This run uses the IHP SG13G2 PDK with a modified .lib file. The gates' delay, capacitance and power values were changed, so the results differ from those of the original IHP SG13G2. The other PDK files (.lef, .gds, wire RC) are unchanged.

$ cat src/rtl/parking_pkg.sv
// Shared definitions for the parking gate actuator: state encoding and default travel/timer constants.
package parking_pkg;

    typedef enum logic [2:0] {
        GATE_CLOSED,
        GATE_OPENING,
        GATE_OPEN,
        GATE_CLOSING,
        GATE_FAULT
    } gate_state_t;

    localparam int TRAVEL_TICKS_DEF = 100;
    localparam int HOLD_CYCLES_DEF  = 5000;
    localparam int STALL_CYCLES_DEF = 200;

    // A timer loaded with N-1 reaches zero after exactly N counting cycles.
    function automatic int timer_load(input int cycles);
        return (cycles > 0) ? cycles - 1 : 0;
    endfunction

endpackage

$ cat src/rtl/parking_gate_drive_if.sv
// Command/status bundle between the parking controller (master) and the gate drive stage (slave).
interface parking_gate_drive_if
    import parking_pkg::*;
#(
    parameter int POS_W = 8
) ();

    // Commands are levels except posTick (one-cycle encoder tick) and faultClr (pulse);
    // every status output is registered in the drive and changes one cycle after its cause.
    logic             doorOpen;
    logic             doorClose;
    logic             posTick;
    logic             obstacle;
    logic             faultClr;
    logic             motorUp;
    logic             motorDown;
    logic             doorMaxOpen;
    logic             doorMaxClose;
    logic [POS_W-1:0] gatePos;
    logic             fault;
    gate_state_t      state;

    modport master (
        output doorOpen, doorClose, posTick, obstacle, faultClr,
        input  motorUp, motorDown, doorMaxOpen, doorMaxClose, gatePos, fault, state
    );

    modport slave (
        input  doorOpen, doorClose, posTick, obstacle, faultClr,
        output motorUp, motorDown, doorMaxOpen, doorMaxClose, gatePos, fault, state
    );

endinterface

$ cat src/rtl/gate_timer.sv
// Loadable down-counter; expired is high while the count sits at zero.
module gate_timer #(
    parameter int W = 16
) (
    input  logic         clk,
    input  logic         rst,
    input  logic         load,
    input  logic [W-1:0] load_val,
    input  logic         en,
    output logic         expired
);

    logic [W-1:0] count;

    always_ff @(posedge clk or posedge rst) begin
        if (rst) begin
            count <= '0;
        end else if (load) begin
            count <= load_val;
        end else if (en && (count != '0)) begin
            count <= count - 1'b1;
        end
    end

    assign expired = (count == '0);

endmodule

$ cat src/rtl/parking_gate_drive.sv
// Gate actuator: motor drive FSM, encoder position tracking, limit pulses, obstacle reversal,
// auto-close hold timer and stall fault.
module parking_gate_drive
    import parking_pkg::*;
#(
    parameter int TRAVEL_TICKS = TRAVEL_TICKS_DEF,
    parameter int POS_W        = 8,
    parameter int HOLD_CYCLES  = HOLD_CYCLES_DEF,
    parameter int STALL_CYCLES = STALL_CYCLES_DEF,
    parameter int TMR_W        = 16
) (
    input  logic                 clk,
    input  logic                 rst,
    parking_gate_drive_if.slave  gate
);

    localparam logic [POS_W-1:0] TOP        = POS_W'(TRAVEL_TICKS);
    localparam logic [TMR_W-1:0] HOLD_LOAD  = TMR_W'(timer_load(HOLD_CYCLES));
    localparam logic [TMR_W-1:0] STALL_LOAD = TMR_W'(timer_load(STALL_CYCLES));
    localparam bit               HOLD_ON    = (HOLD_CYCLES > 0);

    gate_state_t      state, next_state;
    logic [POS_W-1:0] pos, pos_next;
    logic             motor_up, motor_down, max_open, max_close, fault_q;
    logic             hold_load, hold_en, hold_exp;
    logic             stall_load, stall_en, stall_exp, stalled;

    always_ff @(posedge clk or posedge rst) begin
        if (rst) begin
            state <= GATE_CLOSED;
        end else begin
            state <= next_state;
        end
    end

    // Position saturates at both ends; ticks only count while the motor is commanded.
    always_comb begin
        pos_next = pos;
        if (gate.posTick) begin
            if ((state == GATE_OPENING) && (pos < TOP)) begin
                pos_next = pos + 1'b1;
            end else if ((state == GATE_CLOSING) && (pos != '0)) begin
                pos_next = pos - 1'b1;
            end
        end
    end

    assign stalled = stall_exp && !gate.posTick;

    always_comb begin
        next_state = state;
        unique case (state)
            GATE_CLOSED: begin
                if (gate.doorOpen) next_state = GATE_OPENING;
            end
            GATE_OPENING: begin
                if (stalled)               next_state = GATE_FAULT;
                else if (pos_next == TOP)  next_state = GATE_OPEN;
            end
            GATE_OPEN: begin
                if (!gate.doorOpen && !gate.obstacle && (gate.doorClose || (HOLD_ON && hold_exp)))
                    next_state = GATE_CLOSING;
            end
            GATE_CLOSING: begin
                if (stalled)                              next_state = GATE_FAULT;
                else if (gate.obstacle || gate.doorOpen)  next_state = GATE_OPENING;
                else if (pos_next == '0)                  next_state = GATE_CLOSED;
            end
            GATE_FAULT: begin
                if (gate.faultClr) next_state = GATE_OPENING;
            end
            default: next_state = GATE_CLOSED;
        endcase
    end

    assign stall_load = gate.posTick || (next_state != state);
    assign stall_en   = (state == GATE_OPENING) || (state == GATE_CLOSING);
    assign hold_load  = ((next_state == GATE_OPEN) && (state != GATE_OPEN)) ||
                        ((state == GATE_OPEN) && gate.doorOpen);
    assign hold_en    = (state == GATE_OPEN);

    gate_timer #(.W(TMR_W)) u_hold (
        .clk      (clk),
        .rst      (rst),
        .load     (hold_load),
        .load_val (HOLD_LOAD),
        .en       (hold_en),
        .expired  (hold_exp)
    );

    gate_timer #(.W(TMR_W)) u_stall (
        .clk      (clk),
        .rst      (rst),
        .load     (stall_load),
        .load_val (STALL_LOAD),
        .en       (stall_en),
        .expired  (stall_exp)
    );

    // A reversal out of CLOSING holds motorUp low for its first OPENING cycle (dead time).
    always_ff @(posedge clk or posedge rst) begin
        if (rst) begin
            pos        <= '0;
            motor_up   <= 1'b0;
            motor_down <= 1'b0;
            max_open   <= 1'b0;
            max_close  <= 1'b0;
            fault_q    <= 1'b0;
        end else begin
            pos        <= pos_next;
            motor_up   <= (next_state == GATE_OPENING) && (state != GATE_CLOSING);
            motor_down <= (next_state == GATE_CLOSING);
            max_open   <= (state == GATE_OPENING) && (next_state == GATE_OPEN);
            max_close  <= (state == GATE_CLOSING) && (next_state == GATE_CLOSED);
            fault_q    <= (next_state == GATE_FAULT);
        end
    end

    assign gate.motorUp      = motor_up;
    assign gate.motorDown    = motor_down;
    assign gate.doorMaxOpen  = max_open;
    assign gate.doorMaxClose = max_close;
    assign gate.gatePos      = pos;
    assign gate.fault        = fault_q;
    assign gate.state        = state;

endmodule

$ cat src/flat_wrapper.sv
// flat-port wrapper written by rule: the top's interface ports become plain ports
module parking_gate_drive_flat import parking_pkg::*;
#(
    parameter int TRAVEL_TICKS = TRAVEL_TICKS_DEF,
    parameter int POS_W        = 8,
    parameter int HOLD_CYCLES  = HOLD_CYCLES_DEF,
    parameter int STALL_CYCLES = STALL_CYCLES_DEF,
    parameter int TMR_W        = 16
)
  (clk, rst, gate_doorOpen, gate_doorClose, gate_posTick, gate_obstacle, gate_faultClr, gate_motorUp, gate_motorDown, gate_doorMaxOpen, gate_doorMaxClose, gate_gatePos, gate_fault, gate_state);
  parking_gate_drive_if #(.POS_W(POS_W)) gate_i ();
  input  logic clk;
  input  logic rst;
  input wire logic [$bits(gate_i.doorOpen)-1:0] gate_doorOpen;
  input wire logic [$bits(gate_i.doorClose)-1:0] gate_doorClose;
  input wire logic [$bits(gate_i.posTick)-1:0] gate_posTick;
  input wire logic [$bits(gate_i.obstacle)-1:0] gate_obstacle;
  input wire logic [$bits(gate_i.faultClr)-1:0] gate_faultClr;
  output wire logic [$bits(gate_i.motorUp)-1:0] gate_motorUp;
  output wire logic [$bits(gate_i.motorDown)-1:0] gate_motorDown;
  output wire logic [$bits(gate_i.doorMaxOpen)-1:0] gate_doorMaxOpen;
  output wire logic [$bits(gate_i.doorMaxClose)-1:0] gate_doorMaxClose;
  output wire logic [$bits(gate_i.gatePos)-1:0] gate_gatePos;
  output wire logic [$bits(gate_i.fault)-1:0] gate_fault;
  output wire logic [$bits(gate_i.state)-1:0] gate_state;
  assign gate_i.doorOpen = gate_doorOpen;
  assign gate_i.doorClose = gate_doorClose;
  assign gate_i.posTick = gate_posTick;
  assign gate_i.obstacle = gate_obstacle;
  assign gate_i.faultClr = gate_faultClr;
  assign gate_motorUp = gate_i.motorUp;
  assign gate_motorDown = gate_i.motorDown;
  assign gate_doorMaxOpen = gate_i.doorMaxOpen;
  assign gate_doorMaxClose = gate_i.doorMaxClose;
  assign gate_gatePos = gate_i.gatePos;
  assign gate_fault = gate_i.fault;
  assign gate_state = gate_i.state;
  parking_gate_drive #(.TRAVEL_TICKS(TRAVEL_TICKS), .POS_W(POS_W), .HOLD_CYCLES(HOLD_CYCLES), .STALL_CYCLES(STALL_CYCLES), .TMR_W(TMR_W)) u_core (.clk(clk), .rst(rst), .gate(gate_i));
endmodule
$ cat config.mk
export PLATFORM = ihp-sg13g2
export DESIGN_NAME = parking_gate_drive_flat
export DESIGN_NICKNAME = d
export VERILOG_FILES = /design/src/rtl/parking_pkg.sv /design/src/rtl/parking_gate_drive_if.sv /design/src/rtl/gate_timer.sv /design/src/rtl/parking_gate_drive.sv /design/src/flat_wrapper.sv
export SDC_FILE = /design/constraint.sdc
export NUM_CORES = 1
export LEC_CHECK = 0
export ABC_AREA = 1
export BUFFER_PORTS_ARGS = -buffer_cell sg13g2_buf_4
export CAP_MARGIN = 20
export CORE_MARGIN = 20
export CORE_UTILIZATION = 45
export DETAILED_ROUTE_END_ITERATION = 10
export LIB_FILES = /design/modified/sg13g2_stdcell_typ_1p20V_25C.lib
export PLACE_DENSITY = 0.66
export SYNTH_ARGS = -nofsm -noshare
export SYNTH_HDL_FRONTEND = slang
export SYNTH_HIERARCHICAL = 1
export SYNTH_SLANG_ARGS = --single-unit
$ cat constraint.sdc
create_clock -name clk -period 2.65 [get_ports clk]
set_input_delay 0.53 -clock clk [delete_from_list [all_inputs] [get_ports clk]]
set_output_delay 0.53 -clock clk [all_outputs]
set_load 0.05 [all_outputs]
$ cat ihp-sg13g2_excerpts/config.mk
# From ihp-sg13g2/config.mk (excerpt)
# The design's config.mk overrides what is set with ?=.
export DONT_USE_CELLS += \
sg13g2_lgcp_1 \
sg13g2_sighold \
sg13g2_slgcp_1 \
sg13g2_dfrbp_2
export CORE_MARGIN ?= 17.5
export PLACE_DENSITY ?= 0.65
export MIN_ROUTING_LAYER    ?= Metal2
export MAX_ROUTING_LAYER    ?= Metal5
$ cat ihp-sg13g2_excerpts/tech.lef
# From ihp-sg13g2/lef/sg13g2_tech.lef (excerpt)
LAYER Metal1
  TYPE ROUTING ;
  DIRECTION HORIZONTAL ;
  PITCH 0.42 ;
  WIDTH 0.16 ;
END Metal1
LAYER Metal2
  TYPE ROUTING ;
  DIRECTION VERTICAL ;
  PITCH 0.48 ;
  WIDTH 0.20 ;
END Metal2
LAYER Metal3
  TYPE ROUTING ;
  DIRECTION HORIZONTAL ;
  PITCH 0.42 ;
  WIDTH 0.20 ;
END Metal3
LAYER Metal4
  TYPE ROUTING ;
  DIRECTION VERTICAL ;
  PITCH 0.48 ;
  WIDTH 0.20 ;
END Metal4
LAYER Metal5
  TYPE ROUTING ;
  DIRECTION HORIZONTAL ;
  PITCH 0.42 ;
  WIDTH 0.20 ;
END Metal5
# From ihp-sg13g2/lef/sg13g2_stdcell.lef (excerpt)
SITE CoreSite
  CLASS CORE ;
  SIZE 0.48 BY 3.78 ;
END CoreSite
$ cat ihp-sg13g2_excerpts/setRC.tcl
# From ihp-sg13g2/setRC.tcl (excerpt)
# Resistance in kohm and capacitance in pF, per um of wire. Final timing uses extracted values instead.
set_layer_rc -layer Metal2 -resistance 2.53519E-03 -capacitance 1.69121E-04
set_layer_rc -layer Metal3 -resistance 1.54329E-03 -capacitance 1.82832E-04
set_layer_rc -layer Metal4 -resistance 6.31424E-04 -capacitance 1.66454E-04
set_layer_rc -layer Metal5 -resistance 6.84051E-04 -capacitance 8.57431E-05
set_wire_rc -signal -resistance 2.07259E-03 -capacitance 1.73072E-04
set_wire_rc -clock -resistance 2.48603E-03 -capacitance 1.44812E-04
$ cat ihp-sg13g2_excerpts/modified/cells.lib
/* modified .lib (not the original values) */
/* Excerpt of the modified library that the flow read. Cells: for some kinds of gate, the type with
   the most total area after synthesis of run 1. Some cells of the worst setup path after layout of
   run 1 are included. Delay tables are given for some arcs of that path, cut to the rows and
   columns near its slews and loads. Further tables are examples, with their first few index points
   only. Other cells, attributes and tables are omitted. */
/* /design/modified/sg13g2_stdcell_typ_1p20V_25C.lib (modified) */
library (sg13g2_stdcell_typ_1p20V_25C) {
  delay_model : table_lookup;
  capacitive_load_unit (1,pf);
  leakage_power_unit : "1pW";
  time_unit : "1ns";
  voltage_unit : "1V";
  input_threshold_pct_fall : 50;
  input_threshold_pct_rise : 50;
  nom_voltage : 1.2;
  output_threshold_pct_fall : 50;
  output_threshold_pct_rise : 50;
  slew_lower_threshold_pct_fall : 20;
  slew_lower_threshold_pct_rise : 20;
  slew_upper_threshold_pct_fall : 80;
  slew_upper_threshold_pct_rise : 80;
  power_lut_template (POWER_7x7ds1) {
    variable_1 : input_transition_time;
    variable_2 : total_output_net_capacitance;
  }
  lu_table_template (TIMING_DELAY_7x7ds1) {
    variable_1 : input_net_transition;
    variable_2 : total_output_net_capacitance;
  }
  power_lut_template (passive_POWER_7x1ds1) {
    variable_1 : input_transition_time;
  }
  cell (sg13g2_a21oi_1) {
    area : 9.072;
    cell_leakage_power : 97.3055;
    pin (Y) {
      direction : "output";
      function : "!((A1*A2)+B1)";
      timing () {
        related_pin : "A1";
        timing_sense : negative_unate;
        timing_type : combinational;
        cell_fall (TIMING_DELAY_7x7ds1) {
          index_1 ("0.0186, 0.0966");
          index_2 ("0.001, 0.0234, 0.039");
          values ( \
            "0.0390923, 0.132934, 0.19632", \
            "0.0679463, 0.174524, 0.238482" \
          );
        }
      }
    }
    pin (A1) {
      direction : "input";
      capacitance : 0.00313448;
      rise_capacitance : 0.00310536;
      fall_capacitance : 0.0031636;
    }
    pin (A2) {
      direction : "input";
      capacitance : 0.00317147;
      rise_capacitance : 0.00321965;
      fall_capacitance : 0.00312329;
    }
    pin (B1) {
      direction : "input";
      capacitance : 0.00299342;
      rise_capacitance : 0.00306675;
      fall_capacitance : 0.0029201;
    }
  }
  cell (sg13g2_buf_1) {
    area : 7.2576;
    cell_leakage_power : 71.7061;
    pin (X) {
      direction : "output";
      function : "A";
      timing () {
        related_pin : "A";
        timing_sense : positive_unate;
        timing_type : combinational;
        cell_fall (TIMING_DELAY_7x7ds1) {
          index_1 ("0.0186, 0.0966, 0.174");
          index_2 ("0.001, 0.0234");
          values ( \
            "0.0822093, 0.16831", \
            "0.133351, 0.221732", \
            "0.164457, 0.255004" \
          );
        }
      }
    }
    pin (A) {
      direction : "input";
      capacitance : 0.00210495;
      rise_capacitance : 0.00213224;
      fall_capacitance : 0.00207767;
    }
  }
  cell (sg13g2_dfrbpq_1) {
    area : 48.9888;
    cell_leakage_power : 357.361;
    pin (Q) {
      direction : "output";
      function : "IQ";
      timing () {
        related_pin : "CLK";
        timing_sense : non_unate;
        timing_type : rising_edge;
        cell_fall (TIMING_DELAY_7x7ds1) {
          index_1 ("0.0186, 0.0966, 0.174");
          index_2 ("0.001, 0.0234, 0.039");
          values ( \
            "0.145028, 0.196571, 0.229107", \
            "0.18038, 0.232042, 0.264707", \
            "0.204146, 0.255781, 0.28841" \
          );
        }
      }
    }
    pin (CLK) {
      direction : "input";
      capacitance : 0.00307434;
      rise_capacitance : 0.00329598;
      fall_capacitance : 0.00281577;
      internal_power () {
        rise_power (passive_POWER_7x1ds1) {
          index_1 ("0.0186, 0.0966");
          values ( \
            "0.0171225, 0.0165238" \
          );
        }
      }
    }
    pin (D) {
      direction : "input";
      capacitance : 0.00157578;
      rise_capacitance : 0.00156458;
      fall_capacitance : 0.00158699;
    }
    pin (RESET_B) {
      direction : "input";
      capacitance : 0.00564619;
      rise_capacitance : 0.00565721;
      fall_capacitance : 0.005637;
    }
    ff (IQ,IQN) {
      clear : "RESET_B'";
      clocked_on : "CLK";
      next_state : "D";
    }
  }
  cell (sg13g2_inv_1) {
    area : 5.4432;
    cell_leakage_power : 53.5527;
    pin (Y) {
      direction : "output";
      function : "!(A)";
      timing () {
        related_pin : "A";
        timing_sense : negative_unate;
        timing_type : combinational;
        cell_rise (TIMING_DELAY_7x7ds1) {
          index_1 ("0.0186, 0.0966");
          index_2 ("0.001, 0.0234, 0.039");
          values ( \
            "0.0193308, 0.0798031, 0.120449", \
            "0.0374434, 0.119736, 0.162001" \
          );
        }
      }
      internal_power () {
        related_pin : "A";
        rise_power (POWER_7x7ds1) {
          index_1 ("0.0186, 0.0966, 0.174");
          index_2 ("0.001, 0.0234, 0.039");
          values ( \
            "0.00191315, 0.00246019, 0.00245267", \
            "0.00191258, 0.00215567, 0.00225226", \
            "0.00214376, 0.00208549, 0.00214384" \
          );
        }
      }
    }
    pin (A) {
      direction : "input";
      capacitance : 0.00252336;
      rise_capacitance : 0.0025689;
      fall_capacitance : 0.00247782;
    }
  }
  cell (sg13g2_nand2_1) {
    area : 7.2576;
    cell_leakage_power : 82.8705;
    pin (Y) {
      direction : "output";
      function : "!(A*B)";
      timing () {
        related_pin : "A";
        timing_sense : negative_unate;
        timing_type : combinational;
        cell_fall (TIMING_DELAY_7x7ds1) {
          index_1 ("0.0186, 0.0966, 0.174");
          index_2 ("0.001, 0.0234");
          values ( \
            "0.0307523, 0.126625", \
            "0.0539898, 0.168911", \
            "0.0670882, 0.205222" \
          );
        }
      }
      internal_power () {
        related_pin : "B";
        rise_power (POWER_7x7ds1) {
          index_1 ("0.0186, 0.0966, 0.174");
          index_2 ("0.001, 0.0234, 0.039");
          values ( \
            "0.00205242, 0.00220766, 0.00218169", \
            "0.00189191, 0.00206443, 0.00206989", \
            "0.00201432, 0.00199954, 0.00203859" \
          );
        }
      }
    }
    pin (A) {
      direction : "input";
      capacitance : 0.0026262;
      rise_capacitance : 0.00266415;
      fall_capacitance : 0.00258824;
    }
    pin (B) {
      direction : "input";
      capacitance : 0.00271009;
      rise_capacitance : 0.00281739;
      fall_capacitance : 0.00260278;
    }
  }
  cell (sg13g2_nor2_1) {
    area : 7.2576;
    cell_leakage_power : 81.265;
    pin (Y) {
      direction : "output";
      function : "!(A+B)";
      timing () {
        related_pin : "B";
        timing_sense : negative_unate;
        timing_type : combinational;
        cell_rise (TIMING_DELAY_7x7ds1) {
          index_1 ("0.0966, 0.174");
          index_2 ("0.001, 0.0234");
          values ( \
            "0.0734811, 0.256017", \
            "0.0890495, 0.297926" \
          );
        }
      }
    }
    pin (A) {
      direction : "input";
      capacitance : 0.00352719;
      rise_capacitance : 0.00349413;
      fall_capacitance : 0.00356025;
    }
    pin (B) {
      direction : "input";
      capacitance : 0.00338611;
      rise_capacitance : 0.00347161;
      fall_capacitance : 0.00330059;
    }
  }
  cell (sg13g2_o21ai_1) {
    area : 9.072;
    cell_leakage_power : 102.578;
    pin (Y) {
      direction : "output";
      function : "!((A1+A2)*B1)";
      timing () {
        related_pin : "A1";
        timing_sense : negative_unate;
        timing_type : combinational;
        cell_rise (TIMING_DELAY_7x7ds1) {
          index_1 ("0.0186, 0.0966");
          index_2 ("0.001, 0.0234");
          values ( \
            "0.0748625, 0.250462", \
            "0.10679, 0.286756" \
          );
        }
      }
    }
    pin (A1) {
      direction : "input";
      capacitance : 0.00333783;
      rise_capacitance : 0.00342954;
      fall_capacitance : 0.00324613;
    }
    pin (A2) {
      direction : "input";
      capacitance : 0.00330719;
      rise_capacitance : 0.00349226;
      fall_capacitance : 0.00312212;
    }
    pin (B1) {
      direction : "input";
      capacitance : 0.00317753;
      rise_capacitance : 0.00326662;
      fall_capacitance : 0.00308844;
    }
  }
  cell (sg13g2_tiehi) {
    area : 7.2576;
    cell_leakage_power : 77.8086;
    pin (L_HI) {
      direction : "output";
      function : "1";
    }
  }
  cell (sg13g2_xnor2_1) {
    area : 14.5152;
    cell_leakage_power : 251.249;
    pin (Y) {
      direction : "output";
      function : "!(A^B)";
      timing () {
        related_pin : "A";
        timing_sense : non_unate;
        timing_type : combinational;
        cell_rise (TIMING_DELAY_7x7ds1) {
          index_1 ("0.0186, 0.0966, 0.174");
          index_2 ("0.001, 0.0234, 0.039");
          values ( \
            "0.0495005, 0.169638, 0.251476", \
            "0.0745634, 0.198911, 0.28108", \
            "0.090133, 0.224194, 0.307073" \
          );
        }
      }
    }
    pin (A) {
      direction : "input";
      capacitance : 0.0059591;
      rise_capacitance : 0.00599428;
      fall_capacitance : 0.00592392;
    }
    pin (B) {
      direction : "input";
      capacitance : 0.00539361;
      rise_capacitance : 0.00541619;
      fall_capacitance : 0.00537103;
    }
  }
}
# results with the modified .lib
# Cells and area after synthesis of run 1, for the excerpt's cell types
# cell n total_area_um2
set synth_cell_usage {}
lappend synth_cell_usage {dfrbpq_1 47 2302.5}
lappend synth_cell_usage {nand2_1 131 950.7}
lappend synth_cell_usage {inv_1 96 522.5}
lappend synth_cell_usage {a21oi_1 36 326.6}
lappend synth_cell_usage {o21ai_1 25 226.8}
lappend synth_cell_usage {xnor2_1 14 203.2}
lappend synth_cell_usage {nor2_1 17 123.4}
lappend synth_cell_usage {buf_1 11 79.8}
lappend synth_cell_usage {tiehi 1 7.3}
lappend synth_cell_usage {{types not in the excerpt (12)} 109 1074.1}
lappend synth_cell_usage {total 487 5816.9}

# Cell delays on the worst setup path of the routed design of run 1
# With extracted wires. A load is pins plus wire; the timer also models wire resistance, so a delay can differ from the table's value at that load.
dict set report layout_path_start {
  path_kind {register to register}
  launch_clk_at_ns 0.3816
}
# cell pins edge_in_out input_wire_delay_ns in_slew_ns fanout load_pF cell_delay_ns out_arrival_ns
set layout_arcs {}
lappend layout_arcs {dfrbpq_1 {CLK to Q} {rise to fall} 0.0000 0.0734 3 0.0157 0.2038 0.5854}
lappend layout_arcs {nor2_2 {A to Y} {fall to rise} 0.0001 0.0529 4 0.0156 0.1201 0.7056}
lappend layout_arcs {nand4_1 {B to Y} {rise to fall} 0.0002 0.1032 2 0.0097 0.1743 0.8801}
lappend layout_arcs {buf_1 {A to X} {fall to fall} 0.0001 0.1456 1 0.0033 0.1622 1.0424}
lappend layout_arcs {buf_1 {A to X} {fall to fall} 0.0000 0.0392 1 0.0068 0.1180 1.1604}
lappend layout_arcs {buf_1 {A to X} {fall to fall} 0.0001 0.0478 1 0.0033 0.1102 1.2708}
lappend layout_arcs {buf_1 {A to X} {fall to fall} 0.0000 0.0334 1 0.0033 0.1008 1.3716}
lappend layout_arcs {buf_1 {A to X} {fall to fall} 0.0000 0.0327 1 0.0029 0.0990 1.4706}
lappend layout_arcs {buf_1 {A to X} {fall to fall} 0.0000 0.0312 1 0.0035 0.1002 1.5709}
lappend layout_arcs {buf_1 {A to X} {fall to fall} 0.0000 0.0336 1 0.0057 0.1100 1.6810}
lappend layout_arcs {buf_1 {A to X} {fall to fall} 0.0001 0.0427 1 0.0082 0.1257 1.8067}
lappend layout_arcs {buf_1 {A to X} {fall to fall} 0.0001 0.0541 1 0.0027 0.1122 1.9190}
lappend layout_arcs {buf_1 {A to X} {fall to fall} 0.0000 0.0314 1 0.0047 0.1049 2.0240}
lappend layout_arcs {buf_1 {A to X} {fall to fall} 0.0000 0.0385 4 0.0188 0.1641 2.1881}
lappend layout_arcs {nor2_1 {B to Y} {fall to rise} 0.0002 0.1039 2 0.0088 0.1394 2.3277}
lappend layout_arcs {nand2_1 {A to Y} {rise to fall} 0.0000 0.1295 2 0.0079 0.0980 2.4258}
lappend layout_arcs {nand2_1 {A to Y} {fall to rise} 0.0000 0.0739 1 0.0038 0.0483 2.4741}
lappend layout_arcs {a21oi_1 {A1 to Y} {rise to fall} 0.0000 0.0368 1 0.0057 0.0659 2.5401}
lappend layout_arcs {a21oi_1 {B1 to Y} {fall to rise} 0.0000 0.0569 1 0.0072 0.0945 2.6346}
lappend layout_arcs {nand2b_1 {A_N to Y} {rise to rise} 0.0001 0.0868 1 0.0035 0.0905 2.7252}
lappend layout_arcs {nand2_1 {A to Y} {rise to fall} 0.0000 0.0353 1 0.0022 0.0410 2.7663}
dict set report layout_path_end {
  arrival_ns 2.7663
  required_time_ns 2.9309
  path_slack_ns 0.1647
}

# results with the modified .lib
==> impl_metrics.ini, run 1 <==
[outcome]
run_status = complete, no violations

[worst_setup_path]
crit_arrival_ns = 2.77
cp_max_fo = 4
crit_path_frequent_cell = buf_1
cp_slowest_stage_delay_ns = 0.20
path_class = reg2reg
cp.required_ns = 2.93
crit_buf_inv = 11
cpMaxStageDelayCell = dfrbpq_1
crit_family = buffers and inverters
r2r-start = u_core/u_stall/count[1]
setup.worst_path.start_class = flip-flop
crit_path_start = u_core/u_stall/count[1]
critical_path.cell_chain = nor2_2 > nand4_1 > buf_1 > buf_1 > buf_1 > buf_1 > buf_1 > buf_1 > buf_1 > buf_1 > buf_1 > buf_1 > buf_1 > nor2_1 > nand2_1 > nand2_1 > a21oi_1 > a21oi_1 > nand2b_1 > nand2_1
end_kind = flip-flop

[floorplan]
tap_cells = 0
coreArea_um2 = 12420
num_io_pins = 23
die_x_um = 153.7
die_y_um = 153.7
initial_core_util_pct = 46.84
dieArea_um2 = 23620
rows = 29

[grt]
top_usage_layer = Metal2
grt_pass1_wl_um = 16700
grt_antenna_before_repair = 0
grtUsagemetal3_pct = 9.010
grt_max_degree = 9
metal2_usage_pct = 15.38
grt_pass1_vias = 2956
grt_util_metal4_pct = 0
grt_usage_pct = 5.904
grt_overflow = 0

[clocking]
cts_tree = built
cts_buffers = 9
htreeDepth = 3
clock-root-buffer = buf_4
clkLatencyLatePin_ns = 0.39
cts_hold_buf = 0
clkTransAtPathRegs_ns = 0.07
clockBufferDepth = 2
clock-sinks = 47

[route]
avgRoutedWirePerCell_um = 16.86
first_pass_iters = 4
viasPerCell = 5.138
drc = 0
drtIter0Drc = 160
num_vias = 3083
ant_nets = 0
finalWirelength_um = 10120

[min_path]
holdCritPathClass = reg2reg
min_from = u_core/u_hold/count[2]

[timing]
period_needed_ns = 2.485
finalClockSkew_ns = 0.01086
fin_crit_sh_pct = 93.79
setup_viol = 0
hold_viol_final = 0
relSlewSlack_pct = 85.90
fmax_ghz = 0.4024
worst_pin_slew_ns = 0.3534
drv_fanout = 0
fin_setup_tns_ns = 0
drv_slew = 0

[synthesis]
synth_most_common_cell = nand2_1
synth_top_area_share_pct = 39.58
syn_area_per_cell_um2 = 11.94
synth_warnings = 6
synth_seq_cells = 47
ys_seq_area_share_pct = 39.58
netlist_instances = 487
synth_cell_types = 21
synth_top_area_cell = dfrbpq_1
yosys-top-cells-count = nand2_1, inv_1, nand3_1, dfrbpq_1, a21oi_1
synth_area_leaders = dfrbpq_1, nand2_1, inv_1, nand3_1, a21oi_1
syn_area_um2 = 5817
synth_flop_cell = dfrbpq_1

[power]
ir_worst_vdd_v = 0.01010
p_per_area_nw_per_um2 = 320.4
p_leak_nw = 441.9

[placed_design]
dp_hpwl_um = 7735
place_area_um2 = 6539
gp_congestion = 0.4821
portBuffers = 22

[finish]
finish.instance_area_um2 = 7014
final_layout_size_suffix_gt1_share_pct = 12.83
multi_input_area_um2 = 2832
syn_to_final_growth_pct = 20.59
seqCellArea_um2 = 2308
post-route-util_pct = 56.49
nFillCells = 748
nets = 608
antenna_cells = 0

[run]
maxCapViolations = 0
## final timing paths
check                                          end  slack (ns)  depth (start not counted)
setup / recovery           u_core/u_stall/count[7]        0.16                         20
hold / removal              u_core/u_hold/count[2]        0.30                          2
setup reg to reg           u_core/u_stall/count[7]        0.16                         20
hold reg to reg             u_core/u_hold/count[2]        0.30                          2
max in group asynchronous  u_core/u_stall/count[5]        1.67                          3
min in group asynchronous     u_core/gate.state[0]        0.41                          2
## kinds of logic after synthesis
logic type,share of synthesized area (%)
buffers and inverters,11.60
DFF,39.58
xor gates and xnor gates,3.493
other,0.2495
and+or+nand+nor,35.37
AOI/OAI and AO/OA,9.700
## sequential cells by signal, indices dropped and copies added, names as in the netlist
name                      count
u_core/gate.fault             1
u_core/u_hold/count          16
u_core/gate.gatePos           8
u_core/gate.doorMaxOpen       1
u_core/gate.state             2
u_core/gate.motorUp           1
u_core/u_stall/count         16
u_core/gate.doorMaxClose      1
u_core/gate.motorDown         1
## worst min-delay path, stage by stage, from the launching register on
cell and delay (ns):
dfrbpq_1 0.18, nand3_1 0.04, nand2_1 0.05
## repair_timing
| action | 4_1_cts | 5_1_grt |
|---|---|---|
| endpoints found under the setup margin | 0 | 28 |
| resized for setup | 0 | 25 |
| setup buffers | 0 | 28 |
## layout make-up
type,count,share of cell area (%)
inverters,99,7.915
flip-flops and latches,47,32.90
multi-input cells,324,40.38
clock buffers,10,2.069
repair buffers,88,13.42
tie cells,32,3.311
## routing by layer
layer / vias to the layer above / routed length [µm]
Metal1: 1738 / -
Metal2: 1283 / 5573
Metal3: 62 / 4278
Metal4: 0 / 264
Metal5: - / 0
## cells in the final DEF, fill, tap and decap left out
master	n
tielo	20
buf_4	32
dfrbpq_2	3
buf_1	51
nand2b_2	4
a21oi_1	36
nor2_2	5
nor2_1	17
buf_8	8
nand2_2	13
dfrbpq_1	44
inv_2	3
o21ai_1	25
inv_4	2
buf_2	7
nand2_1	129
xnor2_1	14
nand3_1	53
tiehi	12
inv_1	94
a22oi_1	1
nand4_1	14
nand2b_1	13
## where the power goes
group          switching (mW)  internal, mW
clock network           0.161         0.143
logic                   0.157         0.144
registers              0.0426          1.60
total                   0.360          1.89
## metrics by stage
step / hold WS [ns] / power (mW) / setup WS, ns / instances
6_report: 0.2981 / 2.247 / 0.1647 / 600
3_5_place_dp: 0.2845 / 1.929 / -0.006284 / 562
5_1_grt: 0.3226 / 2.321 / -0.1102 / 600
2_1_floorplan: 0.2630 / 1.855 / 0.03942 / 517
4_1_cts: 0.3077 / 2.214 / 0.03428 / 572
3_3_place_gp: 0.2770 / 1.922 / 0.1835 / 562
Note: power is estimated with default switching activity, not from simulation.
==> inputs of run 2 (changes only) <==
--- a/config.mk
+++ b/config.mk
@@ -12,7 +12,6 @@
 export CORE_UTILIZATION = 45
 export DETAILED_ROUTE_END_ITERATION = 10
 export LIB_FILES = /design/modified/sg13g2_stdcell_typ_1p20V_25C.lib
-export PLACE_DENSITY = 0.66
 export SYNTH_ARGS = -nofsm -noshare
 export SYNTH_HDL_FRONTEND = slang
 export SYNTH_HIERARCHICAL = 1
==> constraint.sdc (replaced) <==
create_clock -name clk -period 2.5 [get_ports clk]
set_input_delay 0.5 -clock clk [delete_from_list [all_inputs] [get_ports clk]]
set_output_delay 0.5 -clock clk [all_outputs]
set_load 0.05 [all_outputs]
# results with the modified .lib
==> run 2 against run 1 <==
- sequential share of layout area fell by 1.1 points
- cell count is 3.2% higher
- maximum frequency rose by 0.86%
- largest power group unchanged
==> impl_metrics.ini, run 2 (synthesized netlist as in run 1, its figures left out) <==
[floorplan]
die_x_um = 153.7
tap_cells = 0
coreArea_um2 = 12420
die_y_um = 153.7
initial_core_util_pct = 46.84
rows = 29
dieArea_um2 = 23620
num_io_pins = 23

[clocking]
clkTransAtPathRegs_ns = 0.08
clockBufferDepth = 2
htreeDepth = 3
cts_tree = built
cts_hold_buf = 0
clock-sinks = 47
cts_buffers = 9
clkLatencyLatePin_ns = 0.40
clock-root-buffer = buf_4

[worst_setup_path]
cp.required_ns = 2.79
cpMaxStageDelayCell = dfrbpq_2
cp_max_fo = 7
crit_family = buffers and inverters
cp_slowest_stage_delay_ns = 0.21
crit_path_frequent_cell = buf_1
path_class = reg2reg
crit_arrival_ns = 2.76
setup.worst_path.start_class = flip-flop
end_kind = flip-flop
crit_buf_inv = 13
critical_path.cell_chain = inv_4 > nand3_1 > nor2_2 > nand2_2 > xnor2_1 > nand3_1 > xnor2_1 > buf_1 > buf_1 > buf_1 > buf_1 > buf_1 > buf_1 > buf_1 > buf_1 > buf_1 > buf_1 > buf_1 > inv_1

[finish]
multi_input_area_um2 = 2883
seqCellArea_um2 = 2315
final_layout_size_suffix_gt1_share_pct = 16.16
nFillCells = 724
antenna_cells = 0
syn_to_final_growth_pct = 25.08
final_cell_mix = nand2_1, inv_1, buf_1
layout_commonest_cell = nand2_1
nets = 627
post-route-util_pct = 58.59

[timing]
setup_viol = 0
fmax_ghz = 0.4058
timing.hold.ws_ns = 0.2965
drv_slew = 0
fin_crit_sh_pct = 98.57
hold_viol_final = 0
worst_slack_ns = 0.03586
fin_setup_tns_ns = 0
relSlewSlack_pct = 83.17
finalClockSkew_ns = 0.01190
rsz0062_at_grt = true
worst_pin_slew_ns = 0.4219
period_needed_ns = 2.464
drv_fanout = 0

[route]
ant_nets = 0
drc = 0
viasPerCell = 5.289
wl_metal2_um = 5751
num_vias = 3274
first_pass_iters = 4
avgRoutedWirePerCell_um = 17.60
drtIter0Drc = 170
dr_wl_metal3_um = 4847
dr_wl_metal4_um = 297
finalWirelength_um = 10900
highest_layer = Metal4

[placed_design]
post-place-ws_ns = -0.07407
dp_hpwl_um = 7598
gp_congestion = 0.4945
portBuffers = 22

[power]
ir_worst_vdd_v = 0.004828
total_power_mw = 2.401
p_per_area_nw_per_um2 = 330.0
p_leak_nw = 426.3

[grt]
grt_pass1_wl_um = 17260
grt_antenna_before_repair = 0
grt_usage_pct = 6.106
grt_max_degree = 9
grt_pass1_vias = 3090
grt_overflow = 0

[outcome]
run_status = complete, no violations

[run]
maxCapViolations = 0

[min_path]
holdCritPathClass = reg2reg
run 2: cell count changes in the layout (fill, tap and decap cells not counted), sizes merged:
cell and change:
buf +19
run 2: cell type report:
cell class / count / share of cell area [%]
Clock buffer: 10 / 1.995
Inverter: 99 / 7.781
Multi-Input combinational cell: 324 / 39.63
Sequential cell: 47 / 31.82
Tie cell: 32 / 3.192
Timing Repair Buffer: 107 / 15.59
run 2: where the power goes:
group          total [mW]  internal [mW]  switching [mW]
clock               0.333          0.152           0.181
sequential           1.74           1.70          0.0430
combinational       0.328          0.156           0.172
run 2: worst paths after layout:
kind | startpoint | end | slack (ns) | depth (start not counted)
setup / recovery | u_core/gate.fault | u_core/gate.gatePos[1] | 0.04 | 19
hold / removal | u_core/u_stall/count[2] | u_core/u_stall/count[2] | 0.30 | 2
setup reg to reg | u_core/gate.fault | u_core/gate.gatePos[1] | 0.04 | 19
hold reg to reg | u_core/u_stall/count[2] | u_core/u_stall/count[2] | 0.30 | 2
max in group asynchronous | rst | u_core/gate.doorMaxClose | 1.47 | 3
min in group asynchronous | rst | u_core/u_hold/count[7] | 0.46 | 2
run 2: routing by layer:
layer,vias to the layer above,GRT usage [%]
Metal5,-,0
Metal1,1782,-
Metal2,1411,14.78
Metal3,81,10.15
Metal4,0,0.03883
run 2: timing repair:
action                     4_1_cts  5_1_grt
setup endpoints to repair       15       31
setup buffers                    2       46
pin swaps                        3       21
gates resized for setup          1       46
run 2: stage by stage:
step | cell area (µm²) | instances
2_1_floorplan | 6104 | 517
3_3_place_gp | 6550 | 562
4_1_cts | 6741 | 574
3_5_place_dp | 6550 | 562
6_report | 7276 | 619
5_1_grt | 7276 | 619
run 2: worst reg2reg max path, stage by stage, from the launching register on:
cell      delay [ns]
dfrbpq_2        0.21
inv_4           0.03
nand3_1         0.13
nor2_2          0.15
nand2_2         0.16
xnor2_1         0.10
nand3_1         0.10
xnor2_1         0.13
buf_1           0.16
buf_1           0.12
buf_1           0.12
buf_1           0.13
buf_1           0.12
buf_1           0.12
buf_1           0.12
buf_1           0.11
buf_1           0.10
buf_1           0.10
buf_1           0.12
inv_1           0.03
==> inputs of run 3 (changes only) <==
==> constraint.sdc (replaced) <==
create_clock -name clk -period 2.5 [get_ports clk]
set_input_delay 0.125 -clock clk [delete_from_list [all_inputs] [get_ports clk]]
set_output_delay 0.125 -clock clk [all_outputs]
set_load 0.05 [all_outputs]
# results with the modified .lib
==> run 3 against run 2 <==
- global-route usage fell by 0.19 points
- combinational power fell by 4%
- worst hold slack got worse by 0.078 ns
- via count fell by 3.5%
- first-iteration DRC count fell by 14%
- sequential power barely moved
- clock-buffer cell count did not move
- cell count fell by 2.9%
- cell area fell by 2.7%
- wire length fell by 4.6%
==> impl_metrics.ini, run 3 (synthesized netlist as in run 1, its figures left out) <==
[placed_design]
dp_hpwl_um = 7649
gp_congestion = 0.5016
post-place-ws_ns = 0.01359
portBuffers = 22

[finish]
nets = 609
final_cell_mix = nand2_1, inv_1, nand3_1
syn_to_final_growth_pct = 21.68
final_layout_size_suffix_gt1_share_pct = 14.14
antenna_cells = 0
layout_commonest_cell = nand2_1

[route]
wl_metal2_um = 5455
highest_layer = Metal4
first_pass_iters = 4
drtIter0Drc = 147
dr_wl_metal3_um = 4735
ant_nets = 0
viasPerCell = 5.255
num_vias = 3158
dr_wl_metal4_um = 200
avgRoutedWirePerCell_um = 17.29
drc = 0
finalWirelength_um = 10390

[grt]
grt_antenna_before_repair = 0
grt_usage_pct = 5.916
grt_overflow = 0
grt_pass1_vias = 2995
grt_max_degree = 9
grt_pass1_wl_um = 16630

[worst_setup_path]
end_kind = flip-flop
cpMaxStageDelayCell = dfrbpq_2
crit_arrival_ns = 2.68
crit_path_frequent_cell = nand3_1
crit_family = simple AND/OR/NAND/NOR gates
critical_path.cell_chain = inv_4 > nand3_1 > nor2_2 > nand2_2 > xnor2_1 > nand3_1 > xnor2_1 > nand2_2 > nor2_2 > nand3_1 > nand3_1 > inv_2 > nand2_2 > nand3_1 > buf_8 > inv_4 > nand2_2 > buf_8 > nand2_1 > nand2_1
setup.worst_path.start_class = flip-flop
cp_max_fo = 7
path_depth = 20
r2r_cells = 20
path_class = reg2reg
cp_slowest_stage_delay_ns = 0.22
cp.required_ns = 2.80
crit_buf_inv = 5

[clocking]
clkTransAtPathRegs_ns = 0.08
clock-root-buffer = buf_4
clock-sinks = 47
htreeDepth = 3
cts_tree = built
cts_buffers = 9
clkLatencyLatePin_ns = 0.40
clockBufferDepth = 2

[min_path]
hold_depth = 8
holdCritPathClass = in2reg

[timing]
fmax_ghz = 0.4204
finalClockSkew_ns = 0.01176
timing.hold.ws_ns = 0.2187
drv_slew = 0
drv_fanout = 0
setup_viol = 0
relSlewSlack_pct = 82.80
period_needed_ns = 2.378
hold_viol_final = 0
worst_slack_ns = 0.1215
worst_pin_slew_ns = 0.4312
fin_crit_sh_pct = 95.14

[floorplan]
rows = 29
initial_core_util_pct = 46.84
coreArea_um2 = 12420
die_y_um = 153.7
num_io_pins = 23
dieArea_um2 = 23620
die_x_um = 153.7
tap_cells = 0

[run]
maxCapViolations = 0

[power]
p_per_area_nw_per_um2 = 337.7
p_leak_nw = 439.1
ir_worst_vdd_v = 0.005380

[outcome]
run_status = complete, no violations
## run 3: power by group
| part | internal [mW] | switching, mW | total (mW) |
|---|---|---|---|
| registers | 1.70 | 0.0448 | 1.74 |
| clock network | 0.152 | 0.181 | 0.333 |
| logic | 0.150 | 0.164 | 0.315 |
## run 3: cell type report
type,instances,area (µm²)
clock buffer,10,145.2
fill,736,5340
inverter,99,558.8
multi-input combinational,324,2840
sequential,47,2317
tie,32,232.2
timing repair buffer,89,985.2
## run 3: final timing paths
check	slack [ns]	endpoint	startpoint
setup / recovery	0.12	u_core/u_stall/count[0]	u_core/gate.fault
hold / removal	0.22	u_core/gate.fault	gate_faultClr
setup reg to reg	0.12	u_core/u_stall/count[0]	u_core/gate.fault
hold reg to reg	0.30	u_core/u_hold/count[2]	u_core/u_hold/count[2]
max in group asynchronous	1.34	u_core/u_stall/count[6]	rst
min in group asynchronous	0.63	u_core/u_stall/count[10]	rst
## run 3: through the flow
stage                     util [%]  cell area (µm²)     TNS, ns  std cells  power (mW)
after detailed placement     52.78             6554           0        563       2.047
final                        57.00             7078           0        601       2.390
after floorplan                  -             6104  -0.0007641        517       1.981
after global routing         57.00             7078     -0.6108        601       2.471
after CTS                    54.28             6741           0        576       2.362
after global placement       52.78             6554           0        563       2.041
## run 3: repair_timing
action,4_1_cts,5_1_grt
pin swaps,2,17
setup endpoints to repair,6,32
setup buffers,1,25
cloned,0,0
hold endpoints to repair,2,0
resized for setup,1,32
hold buffers,2,0
## run 3: metal layers
metal,track usage (%),vias up
Metal3,9.793,52
Metal4,0,0
Metal2,14.41,1360
Metal5,0,-
Metal1,-,1746
## run 3: worst reg2reg max path, stage delays in order, from the launching register on
cell      delay (ns)
dfrbpq_2        0.22
inv_4           0.03
nand3_1         0.14
nor2_2          0.14
nand2_2         0.16
xnor2_1         0.09
nand3_1         0.10
xnor2_1         0.12
nand2_2         0.08
nor2_2          0.12
nand3_1         0.16
nand3_1         0.11
inv_2           0.05
nand2_2         0.03
nand3_1         0.10
buf_8           0.18
inv_4           0.05
nand2_2         0.12
buf_8           0.18
nand2_1         0.04
nand2_1         0.05
